**config.mk**
```make
export PLATFORM = ihp-sg13g2
export DESIGN_NAME = booth_product_accumulator
export DESIGN_NICKNAME = d
export VERILOG_FILES = /design/src/rtl/booth_product_accumulator.sv
export SDC_FILE = /design/constraint.sdc
export NUM_CORES = 1
export LEC_CHECK = 0
export BUFFER_PORTS_ARGS = -buffer_cell sg13g2_buf_2
export CELL_PAD_IN_SITES_DETAIL_PLACEMENT = 1
export CELL_PAD_IN_SITES_GLOBAL_PLACEMENT = 1
export CORE_MARGIN = 22
export CORE_UTILIZATION = 40
export DETAILED_ROUTE_END_ITERATION = 6
export PLACE_DENSITY = 0.73
export RECOVER_POWER = 50
export SLEW_MARGIN = 10
export SYNTH_ARGS = -nofsm -noshare
export SYNTH_HDL_FRONTEND = slang
export SYNTH_SLANG_ARGS = --single-unit
```
**constraint.sdc**
```tcl
create_clock -name clk -period 2.1 [get_ports clk]
set_input_delay 0.315 -clock clk [delete_from_list [all_inputs] [get_ports clk]]
set_output_delay 0.315 -clock clk [all_outputs]
set_load 0.1 [all_outputs]
```
**src/rtl/booth_product_accumulator.sv**
```systemverilog
// Signed product accumulator (dot-product back end) with valid/ready in and out.
// Define ACC_SATURATE_EN to clamp on overflow instead of wrapping; Acc_Width must be >= Product_Width.
module booth_product_accumulator #(
  parameter int Product_Width = 16,
  parameter int Acc_Width     = 24,
  parameter int Count_Width   = 8
) (
  input  logic                     clk,
  input  logic                     rst,
  input  logic                     start,
  input  logic [Count_Width-1:0]   length,
  input  logic                     in_valid,
  output logic                     in_ready,
  input  logic [Product_Width-1:0] in_product,
  output logic                     out_valid,
  input  logic                     out_ready,
  output logic [Acc_Width-1:0]     out_sum,
  output logic                     out_overflow,
  output logic                     busy
);

  typedef enum logic [1:0] {
    IDLE,
    ACCUM,
    DONE
  } state_e;

  localparam logic [Acc_Width-1:0] AccMax = {1'b0, {(Acc_Width-1){1'b1}}};
  localparam logic [Acc_Width-1:0] AccMin = {1'b1, {(Acc_Width-1){1'b0}}};

  state_e                     state_q;
  logic [Acc_Width-1:0]       acc_q;
  logic [Acc_Width-1:0]       acc_d;
  logic [Count_Width-1:0]     cnt_q;
  logic                       ovf_q;
  logic                       in_ready_q;
  logic                       out_valid_q;
  logic                       busy_q;

  logic signed [Product_Width-1:0] prod_s;
  logic [Acc_Width-1:0]            prod_ext;
  logic [Acc_Width-1:0]            sum_raw;
  logic                            add_ovf;

  // Size cast of a signed operand sign-extends the product to the accumulator width.
  assign prod_s   = $signed(in_product);
  assign prod_ext = Acc_Width'(prod_s);
  assign sum_raw  = acc_q + prod_ext;
  assign add_ovf  = (acc_q[Acc_Width-1] == prod_ext[Acc_Width-1]) &&
                    (sum_raw[Acc_Width-1] != acc_q[Acc_Width-1]);

  always_comb begin
    // NOTE: default assignment first so every path drives acc_d and no latch is inferred.
    acc_d = sum_raw;
`ifdef ACC_SATURATE_EN
    if (add_ovf) begin
      acc_d = acc_q[Acc_Width-1] ? AccMin : AccMax;
    end
`endif
  end

  // NOTE: sequential state uses non-blocking assignments so all registers update together.
  always_ff @(posedge clk) begin
    if (rst) begin
      state_q     <= IDLE;
      acc_q       <= '0;
      cnt_q       <= '0;
      ovf_q       <= 1'b0;
      in_ready_q  <= 1'b0;
      out_valid_q <= 1'b0;
      busy_q      <= 1'b0;
    end else begin
      case (state_q)
        IDLE: begin
          if (start) begin
            acc_q  <= '0;
            ovf_q  <= 1'b0;
            cnt_q  <= length;
            busy_q <= 1'b1;
            if (length == '0) begin
              state_q     <= DONE;
              out_valid_q <= 1'b1;
            end else begin
              state_q    <= ACCUM;
              in_ready_q <= 1'b1;
            end
          end
        end
        ACCUM: begin
          if (in_valid) begin
            acc_q <= acc_d;
            ovf_q <= ovf_q | add_ovf;
            cnt_q <= cnt_q - 1'b1;
            // Last product of the run: hand off to the output side.
            if (cnt_q == Count_Width'(1)) begin
              state_q     <= DONE;
              in_ready_q  <= 1'b0;
              out_valid_q <= 1'b1;
            end
          end
        end
        DONE: begin
          if (out_ready) begin
            state_q     <= IDLE;
            out_valid_q <= 1'b0;
            busy_q      <= 1'b0;
          end
        end
        default: begin
          state_q     <= IDLE;
          in_ready_q  <= 1'b0;
          out_valid_q <= 1'b0;
          busy_q      <= 1'b0;
        end
      endcase
    end
  end

  assign in_ready     = in_ready_q;
  assign out_valid    = out_valid_q;
  assign busy         = busy_q;
  assign out_sum      = acc_q;
  assign out_overflow = ovf_q;

endmodule

```
* Word-level counts from Yosys, hierarchy flattened
Index checks and enable logic that the tools add are counted.
Widths: inputs -> output; s select.
** Storage, ports and cells
- Register bits :: 38
- Output and inout bits :: 28
- Logic and storage cells :: 60
** Cells by class
- Add/sub/neg operators :: 2
- Equality and inequality tests :: 11
- Muxes and demuxes :: 28
- Bitwise gates (word level) :: 3
- Reductions and logical operators :: 9
** Operator list (count)
- $mux 24 :: 2
- $pmux 24 s2 :: 1
- $add 24x24->24 :: 1
- $mux 8 :: 2
- $pmux 8 s2 :: 1
- $mux 1 :: 12
- $ne 2x2->1 const B :: 6
- $mux 2 :: 5
- $reduce_and 5->1 :: 2
- $pmux 1 s3 :: 3
- $eq 8x1->1 const B :: 1
- $logic_not 8->1 :: 1
- $sub 8x1->8 const B :: 1
- $pmux 2 s3 :: 1
- $reduce_and 3->1 :: 2
- $reduce_and 4->1 :: 1
- $eq 2x1->1 const B :: 1
- $eq 2x2->1 const B :: 1
- $logic_not 2->1 :: 1
- $not 1->1 :: 2
- $pmux 1 s2 :: 1
- $reduce_bool 2->1 :: 1
- $eq 1x1->1 :: 1
- $logic_and 1x1->1 :: 1
- 2 further kinds :: 2

* Depth between registers and ports, before layout
Gate-level depths: netlist of the first run.
- Depth in word-level cells :: 6
- Mapped depth :: 13

* Worst setup path after synthesis of the first run
OpenSTA, ideal clock, no wires.
- Kind :: register to register
- Start :: reg acc_q[1], in the netlist out_sum[1]
- End :: reg acc_q[15], in the netlist out_sum[15]
- Library setup time :: 0.119 ns
- Data arrival time :: 1.988 ns
- Required time :: 1.981 ns
- Path slack :: -0.007 ns
- Stages on the path, launching flop included :: 13
- Path buffers :: 2
- Period minus slack after synthesis :: 2.107 ns
- Path through :: dfrbpq_1 -> a22oi_1 -> o21ai_1 -> a21oi_2 -> o21ai_1 -> nand3_1 -> a21oi_2 -> o21ai_1 -> buf_4 -> buf_16 -> xnor2_1 -> a21o_1 -> a21o_1
** On the way
- Word-level cells in the longest chain between the ends :: 3
** Ends and longest elaborated chain
- start, declared :: RTL line 32 : logic [Acc_Width-1:0] acc_q;
- start signal, assigned :: RTL line 66 : acc_q <= '0;
- start signal, assigned :: RTL line 76 : acc_q <= '0;
- start signal, assigned :: RTL line 91 : acc_q <= acc_d;
- $add 24x24->24 :: RTL line 48 : assign sum_raw = acc_q + prod_ext;
- $mux 24 :: RTL line 90 : if (in_valid) begin
- $pmux 24 s2 :: RTL line 73 : case (state_q)
No other way between the ends. The select of a mux whose other input is x is not followed.
A chain may end at the register's enable or synchronous reset.

* Worst setup path after layout of the first run
- Start :: reg acc_q[0], in the netlist out_sum[0]
- End :: reg acc_q[20], in the netlist out_sum[20]
The elaborated chain is that of the path after synthesis.

==> reports/results.tsv, run 1 <==
stage	metric	value	unit
drt	drc_errors	0	
layout	synthToLayoutAreaGrowth	15.8	%
yosys	seq_area_frac_synth	34.6	%
power_and_ir_drop	p_sw	779	uW
yosys	synth_area	0.00538	mm^2
layout	final_nets	535	
power_and_ir_drop	p_clk_share	16.9	%
yosys	avgSynthCellArea	13.5	um^2
layout	final_cell_mix	66 x buf_1, 49 x nor2_1, 43 x o21ai_1, 38 x nand2_1, 38 x tiehi	
timing	max_slew.worst_pin.slew	0.444	ns
timing	fin_skew	0.0107	ns
global_routing	track_usage	6.79	%
global_routing	grt_pass1_vias	3187	
global_routing	grt_max_degree	9	
power_and_ir_drop	combPwrFrac	32.7	%
power_and_ir_drop	cellPowerDensity	370	mW/mm^2
layout	final_cells	511	
power_and_ir_drop	vdd_drop_max	4.58	mV
die	die_area	0.0256	mm^2
die	ioPinCount	57	
critical_path	slowest_delay	0.22	ns
drt	first_pass_iters	5	
die	start_util	41.0	%
critical_path	arrival	2.07	ns
clocking	clkSlewWorstSetupHoldPaths	0.05	ns
drt	drt_iter0_markers	139	
critical_path	cp-end-kind	flop	
die	core	0.0131	mm^2
yosys	synth-seq-cells	38	
clocking	cts-buffers-inserted	9	
place	routabilityCongestion	0.499	
drt	routed_wirelength	12500	um
clocking	clk_latency	0.24	ns
global_routing	antenna_found_initial	0	
clocking	cts_hold_buf	0	
layout	final_util	47.5	%
timing	report.final.setup_viol	0	
clocking	cts_root_buffer	buf_4	
die	rows	30	
drt	avgRoutedWirePerCell	24.5	um
power_and_ir_drop	seqPwrFrac	50.4	%
layout	drive_above_1_share	9.98	%
clocking	cts_tree	done	
die	die_x	160	um
drt	viasPerCell	5.97	
timing	rsz0062_at_grt	no	
timing	max_freq	513	MHz
job	maxCapViolCount	0	
critical_path	cp-start-kind	flop	
die	taps	0	
critical_path	cp_slowest_cell	dfrbpq_1	
layout	antenna_cells	0	
worst_hold_path	hold_class	flop to flop	
die	die_y	160	um
clocking	clockBufferDepth	2	
timing	fin_tns_setup	0	ns
timing	maxSlewViolCount	0	
global_routing	grt_overflow_total	0	
global_routing	grt_pass1_wl	20200	um
place	dp.cells	493	
timing	post-route-period-util	92.9	%
status	status	finished clean	
critical_path	criticalPathCategory	flop to flop	
clocking	cts_setup_buffers	0	
place	place_hpwl	10000	um
critical_path	crit_chain	a22oi_1 > o21ai_1 > buf_2 > a21oi_2 > o21ai_1 > nand3_1 > a21oi_2 > o21ai_1 > buf_1 > mux2_2 > a21o_1 > a21o_1	
critical_path	cpMostUsedCell	o21ai_1	
place	numPortBuffers	56	
yosys	synth-main-ff-cell	dfrbpq_1	
drt	dr_total_vias	3050	
timing	min_period	1.95	ns
critical_path	crit_required	2.22	ns
power_and_ir_drop	leakage	400	nW
critical_path	path_max_fanout	7	
clocking	htree_num_levels	3	
yosys	yosysUniqueCellTypes	36	
clocking	cts_resized	0	
power_and_ir_drop	p_sw_share	33.8	%
power_and_ir_drop	cellInternalPower	1.53	mW
timing	finalHoldViolations	0	
clocking	numClockSinks	38	
timing	slew_headroom	82.3	%
layout	final_common_cell	buf_1	
drt	ant_nets	0	
yosys	ys_warn_count	1	
yosys	syn_inst	398	
timing	drv_fanout	0	
layout	fillCellCount	1006	
[worst max-delay path, delay by kind of cell (launching register included)]
kind / cells / cell delay, ns
AOI/OAI and AO/OA: 8 / 0.92
buffers and inverters: 2 / 0.31
DFF: 1 / 0.22
muxes: 1 / 0.19
and+or+nand+nor: 1 / 0.20
[final cells by class]
| cell class | instances | area, um^2 | area share [%] |
|---|---|---|---|
| tie cells | 38 | 276 | 4.42 |
| clock inverters | 2 | 10.9 | 0.175 |
| clock buffers | 14 | 167 | 2.68 |
| repair buffers | 90 | 706 | 11.3 |
| flip-flops and latches | 38 | 1860 | 29.9 |
| multi-input cells | 314 | 3130 | 50.2 |
| inverters | 15 | 83.5 | 1.34 |
[sequential cells by signal, summed over array words and instances (netlist names)]
name          count
busy              1
out_sum          24
out_overflow      1
in_ready          1
cnt_q             8
state_q           2
out_valid         1
[stage by stage]
stage	hold WS [ns]	power, mW	cell area [um^2]	setup slack [ns]
detailed placement	0.286	1.94	6090	-0.00306
global route	0.276	2.43	6230	0.0159
CTS	0.290	2.33	6270	0.160
finish	0.296	2.31	6230	0.150
global placement	0.285	1.92	6090	0.0990
floorplan	0.291	1.76	5650	0.0126
[kinds of logic after synthesis]
kind of cell	after synthesis	synth area share [%]
multiplexers	14	4.92
XOR/XNOR	16	4.31
other	1	0.135
AND/OR/NAND/NOR	180	29.0
AO/OA/AOI/OAI	104	19.9
flip-flops	38	34.6
buffers and inverters	45	7.18
[power groups by stage]
| stage | Combinational [mW] | Clock [mW] | Sequential [mW] |
|---|---|---|---|
| global route | 0.833 | 0.427 | 1.17 |
| finish | 0.754 | 0.389 | 1.16 |
| CTS | 0.765 | 0.399 | 1.16 |
| global placement | 0.743 | 0 | 1.18 |
| detailed placement | 0.762 | 0 | 1.18 |
| floorplan | 0.437 | 0 | 1.32 |
[final timing paths]
check | from | end | slack, ns | depth (start not counted)
worst min register to register | out_valid$_SDFFE_PP0P_ | out_valid$_SDFFE_PP0P_ | 0.30 | 2
worst min-delay path | out_valid$_SDFFE_PP0P_ | out_valid$_SDFFE_PP0P_ | 0.30 | 2
worst max register to register | out_sum[0]$_SDFFE_PP0P_ | out_sum[20]$_SDFFE_PP0P_ | 0.15 | 12
worst max-delay path | out_sum[0]$_SDFFE_PP0P_ | out_sum[20]$_SDFFE_PP0P_ | 0.15 | 12
[cells in the mapped netlist, types with 3 or more instances]
cell type | n | area (um^2)
a21o_1 | 11 | 140
a21oi_1 | 23 | 209
a21oi_2 | 3 | 43.5
a221oi_1 | 8 | 116
a22oi_1 | 16 | 174
and2_1 | 9 | 81.6
and3_1 | 4 | 50.8
buf_1 | 20 | 145
buf_2 | 5 | 45.4
buf_4 | 3 | 43.5
dfrbpq_1 | 38 | 1860
inv_1 | 14 | 76.2
mux2_1 | 8 | 145
mux2_2 | 6 | 120
nand2_1 | 38 | 276
nand2b_1 | 8 | 72.6
nand3_1 | 13 | 118
nand4_1 | 9 | 98.0
nor2_1 | 49 | 356
nor2b_1 | 6 | 54.4
nor3_1 | 20 | 181
nor4_1 | 6 | 65.3
o21ai_1 | 43 | 390
or2_1 | 8 | 72.6
or3_1 | 3 | 38.1
xnor2_1 | 9 | 131
xor2_1 | 7 | 102
[per-layer routing]
metal	global-route usage [%]	share of wire [%]	up-vias	wire (um)
Metal1	-	-	1608	-
Metal2	18.0	57	1402	7120
Metal3	10.1	42	40	5270
Metal4	0	1.2	0	154
Metal5	0	0	-	0
(Power assumes the default switching activity.)
==> inputs of run 2 (changes only) <==
--- a/config.mk
+++ b/config.mk
@@ -6,12 +6,11 @@
 export NUM_CORES = 1
 export LEC_CHECK = 0
 export BUFFER_PORTS_ARGS = -buffer_cell sg13g2_buf_2
-export CELL_PAD_IN_SITES_DETAIL_PLACEMENT = 1
-export CELL_PAD_IN_SITES_GLOBAL_PLACEMENT = 1
 export CORE_MARGIN = 22
 export CORE_UTILIZATION = 40
+export CTS_CLUSTER_SIZE = 4
 export DETAILED_ROUTE_END_ITERATION = 6
-export PLACE_DENSITY = 0.73
+export PLACE_DENSITY = 0.58
 export RECOVER_POWER = 50
 export SLEW_MARGIN = 10
 export SYNTH_ARGS = -nofsm -noshare
==> run 2 against run 1 <==
Design area is 0.44% lower. Wire length is 8.9% lower. Sequential power hardly changed. Critical path depth is 1 higher. Worst hold slack worse by 0.0030 ns. Clock skew is 0.0058 ns lower. Via count is 5.3% lower. Register-to-register slack better by 0.09 ns. Setup slack better by 0.088 ns. Maximum frequency is 4.8% higher. Total power is 1.3% lower. Critical endpoint is now out_sum[21]$_SDFFE_PP0P_.
==> reports/results.tsv, run 2 (synthesis results as in run 1) <==
stage	metric	value	unit	change
power_and_ir_drop	power	2.28	mW	-1.3%
die	core	0.0131	mm^2	unchanged
layout	final_cells	507		-0.78%
critical_path	cp-start-kind	flop		
power_and_ir_drop	p_sw	751	uW	-3.5%
status	status	finished clean		
clocking	cts_root_buffer	buf_4		
layout	largest_reg_flops	24		unchanged
timing	fin_tns_setup	0	ns	unchanged
timing	holdWs	0.293	ns	-0.00302 ns
critical_path	cpMostUsedCell	o21ai_1		
power_and_ir_drop	cellPowerDensity	367	mW/mm^2	-0.82%
timing	rsz0062_at_grt	no		
timing	setup_ws	0.238	ns	+0.0885 ns
global_routing	grt_max_degree	9		unchanged
timing	max_freq	537	MHz	+4.8%
critical_path	path_max_fanout	6		-1
clocking	clk_latency	0.23	ns	about the same
drt	first_pass_iters	4		-1
layout	antenna_cells	0		unchanged
timing	post-route-period-util	88.7	%	-4.2 points
global_routing	grt_pass1_wl	18400	um	-8.9%
place	place_hpwl	8960	um	-10%
drt	avgRoutedWirePerCell	22.5	um	-8.2%
drt	dr_total_vias	2888		-5.3%
place	routabilityCongestion	0.525		+5.0%
critical_path	crit_chain	a22oi_1 > o21ai_1 > buf_2 > a21oi_2 > o21ai_1 > nand3_1 > a21oi_2 > o21ai_1 > buf_1 > buf_1 > a21o_1 > nand4_1 > a22oi_1		
die	die_y	160	um	unchanged
timing	finalHoldViolations	0		unchanged
clocking	cts_tree	done		
worst_hold_path	hold_class	input pin to flop		
power_and_ir_drop	p_clk_share	16.6	%	-0.3 points
layout	final_cell_mix	61 x buf_1, 49 x nor2_1, 43 x o21ai_1, 38 x nand2_1, 38 x tiehi		
drt	dr_wl_metal4	132	um	-14%
timing	fin_skew	0.00489	ns	-0.00582 ns
critical_path	cp_slowest_cell	dfrbpq_1		
drt	drc_errors	0		unchanged
global_routing	track_usage	6.17	%	-0.62 points
drt	dr_wl_metal3	5300	um	+0.51%
timing	max_slew.worst_pin.slew	0.449	ns	+0.00433 ns
die	start_util	41.0	%	unchanged
power_and_ir_drop	vdd_drop_max	4.58	mV	about the same
timing	slew_headroom	82.1	%	-0.17 points
drt	drt_iter0_markers	162		+17%
critical_path	crit_required	2.21	ns	about the same
place	post-place-ws	0.0760	ns	+0.0791 ns
power_and_ir_drop	p_sw_share	33.0	%	-0.78 points
critical_path	path_delay_family	compound AO/OA/AOI/OAI gates		
critical_path	criticalPathCategory	flop to flop		
drt	routed_wirelength	11400	um	-8.9%
drt	metal2Wirelength	5990	um	-16%
clocking	clkSlewWorstSetupHoldPaths	0.05	ns	about the same
layout	final_common_cell	buf_1		
job	maxCapViolCount	0		unchanged
die	taps	0		unchanged
die	die_area	0.0256	mm^2	unchanged
layout	synthToLayoutAreaGrowth	15.3	%	
drt	viasPerCell	5.70		-4.6%
power_and_ir_drop	combPwrFrac	32.3	%	-0.4 points
clocking	cts-buffers-inserted	9		unchanged
clocking	htree_num_levels	3		unchanged
die	die_x	160	um	unchanged
die	ioPinCount	57		unchanged
layout	final_nets	531		-0.75%
timing	drv_fanout	0		unchanged
global_routing	grt_pass1_vias	2936		-7.9%
critical_path	arrival	1.97	ns	-0.10 ns
clocking	cts_setup_buffers	0		unchanged
drt	ant_nets	0		unchanged
clocking	cts_hold_buf	0		unchanged
global_routing	antenna_found_initial	0		unchanged
place	dp.cells	490		-0.61%
clocking	numClockSinks	38		unchanged
timing	maxSlewViolCount	0		unchanged
critical_path	slowest_delay	0.22	ns	about the same
place	numPortBuffers	56		unchanged
critical_path	crit_buf_inv	3		+1
power_and_ir_drop	leakage	447	nW	+12%
layout	drive_above_1_share	10.3	%	+0.28 points
critical_path	cp-end-kind	flop		
timing	report.final.setup_viol	0		unchanged
global_routing	grt_overflow_total	0		unchanged
die	rows	30		unchanged
timing	min_period	1.86	ns	-0.0885 ns
power_and_ir_drop	seqPwrFrac	51.1	%	+0.7 points
power_and_ir_drop	cellInternalPower	1.53	mW	about the same
clocking	cts_resized	0		unchanged
clocking	clockBufferDepth	2		unchanged
==> run 2: cell type report <==
class	instances	area, um^2
sequential	38	1860
tie	38	276
clock inverter	2	10.9
multi-input combinational	314	3130
fill	849	6910
clock buffer	14	167
timing repair buffer	86	679
inverter	15	83.5
==> run 2: through the flow <==
step | area [um^2] | util, %
after CTS | 6250 | 47.6
after global placement | 6070 | 46.3
after floorplan | 5650 | -
final | 6210 | 47.3
after global routing | 6210 | 47.3
after detailed placement | 6070 | 46.3
==> run 2: power groups by stage <==
stage | sequential (mW) | clock [mW] | combinational (mW)
after floorplan | 1.32 | 0 | 0.437
after global placement | 1.18 | 0 | 0.737
after detailed placement | 1.18 | 0 | 0.744
after CTS | 1.17 | 0.392 | 0.749
after global routing | 1.17 | 0.428 | 0.815
final | 1.16 | 0.379 | 0.735
==> run 2: per-layer routing <==
metal | share of wire, % | global-route usage (%) | vias up
Metal5 | 0 | 0 | -
Metal4 | 1.2 | 0 | 0
Metal3 | 46 | 10.2 | 29
Metal2 | 52 | 15.0 | 1265
Metal1 | - | - | 1594
==> run 2: worst reg2reg max path: cells and delay by family (launching register included) <==
kind | cells | stage delay [ns]
flops | 1 | 0.22
compound gates | 8 | 0.86
buf+inv | 3 | 0.46
simple gates | 2 | 0.21
==> run 2: final timing paths <==
check | start | endpoint | slack, ns | cells after the start
setup / recovery | out_sum[0]$_SDFFE_PP0P_ | out_sum[21]$_SDFFE_PP0P_ | 0.24 | 13
hold / removal | start | in_ready$_SDFFE_PP0P_ | 0.29 | 3
setup reg to reg | out_sum[0]$_SDFFE_PP0P_ | out_sum[21]$_SDFFE_PP0P_ | 0.24 | 13
hold reg to reg | out_overflow$_SDFFE_PP0P_ | out_overflow$_SDFFE_PP0P_ | 0.31 | 2
==> inputs of run 3 (changes only) <==
--- a/config.mk
+++ b/config.mk
@@ -6,12 +6,12 @@
 export NUM_CORES = 1
 export LEC_CHECK = 0
 export BUFFER_PORTS_ARGS = -buffer_cell sg13g2_buf_2
-export CORE_MARGIN = 22
 export CORE_UTILIZATION = 40
 export CTS_CLUSTER_SIZE = 4
 export DETAILED_ROUTE_END_ITERATION = 6
 export PLACE_DENSITY = 0.58
 export RECOVER_POWER = 50
+export SKIP_LAST_GASP = 1
 export SLEW_MARGIN = 10
 export SYNTH_ARGS = -nofsm -noshare
 export SYNTH_HDL_FRONTEND = slang
==> run 3 against run 2 <==
Clock-buffer cell count unchanged. Non-clock buffer count down 3. Register-to-register slack is essentially flat. Sequential power is essentially flat. Die area fell by 11%. Setup slack got worse by 0.011 ns. First-iteration DRC count increased by 40%. Total power hardly changed. Critical endpoint is now out_sum[20]$_SDFFE_PP0P_. Clock power hardly changed. Critical path depth decreased by 2. Combinational power hardly changed. Sequential share of layout area about the same.
==> reports/results.tsv, run 3 (synthesis results as in run 1) <==
stage	metric	value	unit	change
status	status	finished clean		
timing	report.final.setup_viol	0		unchanged
critical_path	startpoint	out_sum[0]$_SDFFE_PP0P_		
clocking	clockBufferDepth	2		unchanged
place	place_hpwl	8640	um	-3.5%
clocking	cts-buffers-inserted	9		unchanged
clocking	clkSlewWorstSetupHoldPaths	0.05	ns	about the same
timing	holdWs	0.260	ns	-0.0331 ns
die	die_y	151	um	-5.6%
timing	max_freq	534	MHz	-0.58%
critical_path	cpMostUsedCell	o21ai_1		
timing	slew_headroom	82.9	%	+0.82 points
timing	setup_ws	0.227	ns	-0.0108 ns
worst_hold_path	hold_path_depth	2		-1
die	ioPinCount	57		unchanged
critical_path	crit_chain	a22oi_1 > o21ai_1 > a21oi_2 > o21ai_1 > nand3_1 > a21oi_2 > o21ai_1 > buf_2 > mux2_2 > a21o_1 > a21o_1		
layout	synthToLayoutAreaGrowth	15.3	%	about the same
drt	avgRoutedWirePerCell	22.0	um	-2.5%
critical_path	criticalPathCategory	flop to flop		
timing	min_period	1.87	ns	+0.0108 ns
layout	fillCellCount	850		+0.12%
critical_path	r2r-start	out_sum[0]$_SDFFE_PP0P_		
worst_hold_path	holdPathEnd	out_sum[2]$_SDFFE_PP0P_		
die	die_area	0.0228	mm^2	-11%
place	post-place-ws	0.0741	ns	-0.00197 ns
place	numPortBuffers	56		unchanged
power_and_ir_drop	power	2.28	mW	about the same
layout	drive_above_1_share	10.9	%	+0.66 points
die	core	0.0131	mm^2	unchanged
global_routing	grt_pass1_vias	3045		+3.7%
critical_path	r2r_slack	0.23	ns	about the same
critical_path	cp-start-kind	flop		
critical_path	cp-end-kind	flop		
die	die_x	151	um	-5.6%
timing	drv_fanout	0		unchanged
die	start_util	41.0	%	unchanged
drt	first_pass_iters	4		unchanged
clocking	numClockSinks	38		unchanged
global_routing	antenna_found_initial	0		unchanged
clocking	cts_tree	done		
timing	max_slew.worst_pin.slew	0.428	ns	-0.0205 ns
layout	fin_area	0.00621	mm^2	about the same
layout	final_common_cell	buf_1		
timing	fin_tns_setup	0	ns	unchanged
global_routing	grt_pass1_wl	18200	um	-1.4%
global_routing	track_usage	6.88	%	+0.72 points
critical_path	crit_required	2.22	ns	about the same
timing	maxSlewViolCount	0		unchanged
layout	antenna_cells	0		unchanged
drt	dr_total_vias	2990		+3.5%
global_routing	grt_max_degree	9		unchanged
critical_path	reg2reg_depth	11		-2
place	dp.cells	488		-0.41%
layout	final_cells	504		-0.59%
place	dpl_cell_area	0.00608	mm^2	+0.15%
place	routabilityCongestion	0.481		-8.3%
die	rows	30		unchanged
clocking	cts_setup_buffers	0		unchanged
layout	final_util	47.3	%	about the same
layout	final_cell_mix	55 x buf_1, 49 x nor2_1, 43 x o21ai_1, 38 x nand2_1, 38 x tiehi		
worst_hold_path	hold_start	rst		
die	taps	0		unchanged
clocking	clk_latency	0.23	ns	about the same
clocking	cts_resized	0		unchanged
worst_hold_path	hold_class	input pin to flop		
drt	ant_nets	0		unchanged
critical_path	cp_slowest_cell	dfrbpq_1		
drt	routed_wirelength	11100	um	-3.1%
timing	post-route-period-util	89.2	%	+0.52 points
power_and_ir_drop	vdd_drop_max	4.28	mV	-6.7%
critical_path	slowest_delay	0.23	ns	about the same
clocking	cts_hold_buf	0		unchanged
clocking	cts_root_buffer	buf_4		
critical_path	path_max_fanout	7		+1
power_and_ir_drop	cellPowerDensity	367	mW/mm^2	about the same
global_routing	grt_overflow_total	0		unchanged
layout	largest_reg_flops	24		unchanged
power_and_ir_drop	leakage	448	nW	+0.19%
job	maxCapViolCount	0		unchanged
timing	fin_skew	0.00962	ns	+0.00473 ns
timing	rsz0062_at_grt	no		
critical_path	arrival	1.99	ns	+0.02 ns
clocking	htree_num_levels	3		unchanged
drt	drt_iter0_markers	226		+40%
drt	viasPerCell	5.93		+4.1%
critical_path	r2r_end	out_sum[20]$_SDFFE_PP0P_		
drt	drc_errors	0		unchanged
layout	final_nets	528		-0.56%
timing	finalHoldViolations	0		unchanged
[run 3: cell types whose count changed in the layout (fill, tap and decap cells not counted)]
cell / before / now
buf_1: 61 / 55
buf_8: 0 / 1
buf_2: 30 / 32
[run 3: metal layers]
metal / track usage (%) / wire [um] / vias up
Metal5: 0 / 0 / -
Metal4: 0.0812 / 310 / 0
Metal3: 11.9 / 5280 / 70
Metal2: 16.0 / 5480 / 1331
Metal1: - / - / 1589
[run 3: worst max path at each step]
stage / endpoint / slack [ns] / cells after the start
CTS: out_sum[20]$_SDFFE_PP0P_ / 0.22 / 11
floorplan: out_sum[15]$_SDFFE_PP0P_ / 0.01 / 12
detailed placement: out_sum[20]$_SDFFE_PP0P_ / 0.07 / 12
global route: out_sum[20]$_SDFFE_PP0P_ / 0.03 / 11
global placement: out_sum[20]$_SDFFE_PP0P_ / 0.13 / 12
finish: out_sum[20]$_SDFFE_PP0P_ / 0.23 / 11
[run 3: area by class of cell]
class	count	area, um^2	area share, %
multi-input combinational	314	3130	50.4
sequential	38	1860	30.0
timing repair buffer	83	677	10.9
tie	38	276	4.44
clock buffer	14	167	2.69
inverter	15	83.5	1.35
clock inverter	2	10.9	0.175
[run 3: critical path, delay by kind of cell, from the launching register on]
| family | cells | cell delay (ns) |
|---|---|---|
| compound gates | 8 | 1.02 |
| mux | 1 | 0.16 |
| buf+inv | 1 | 0.15 |
| simple gates | 1 | 0.20 |
| flops | 1 | 0.23 |
[run 3: report_power, final]
part | internal (mW) | switching (mW)
logic | 0.235 | 0.499
registers | 1.10 | 0.0613
clock network | 0.187 | 0.192
total | 1.53 | 0.752
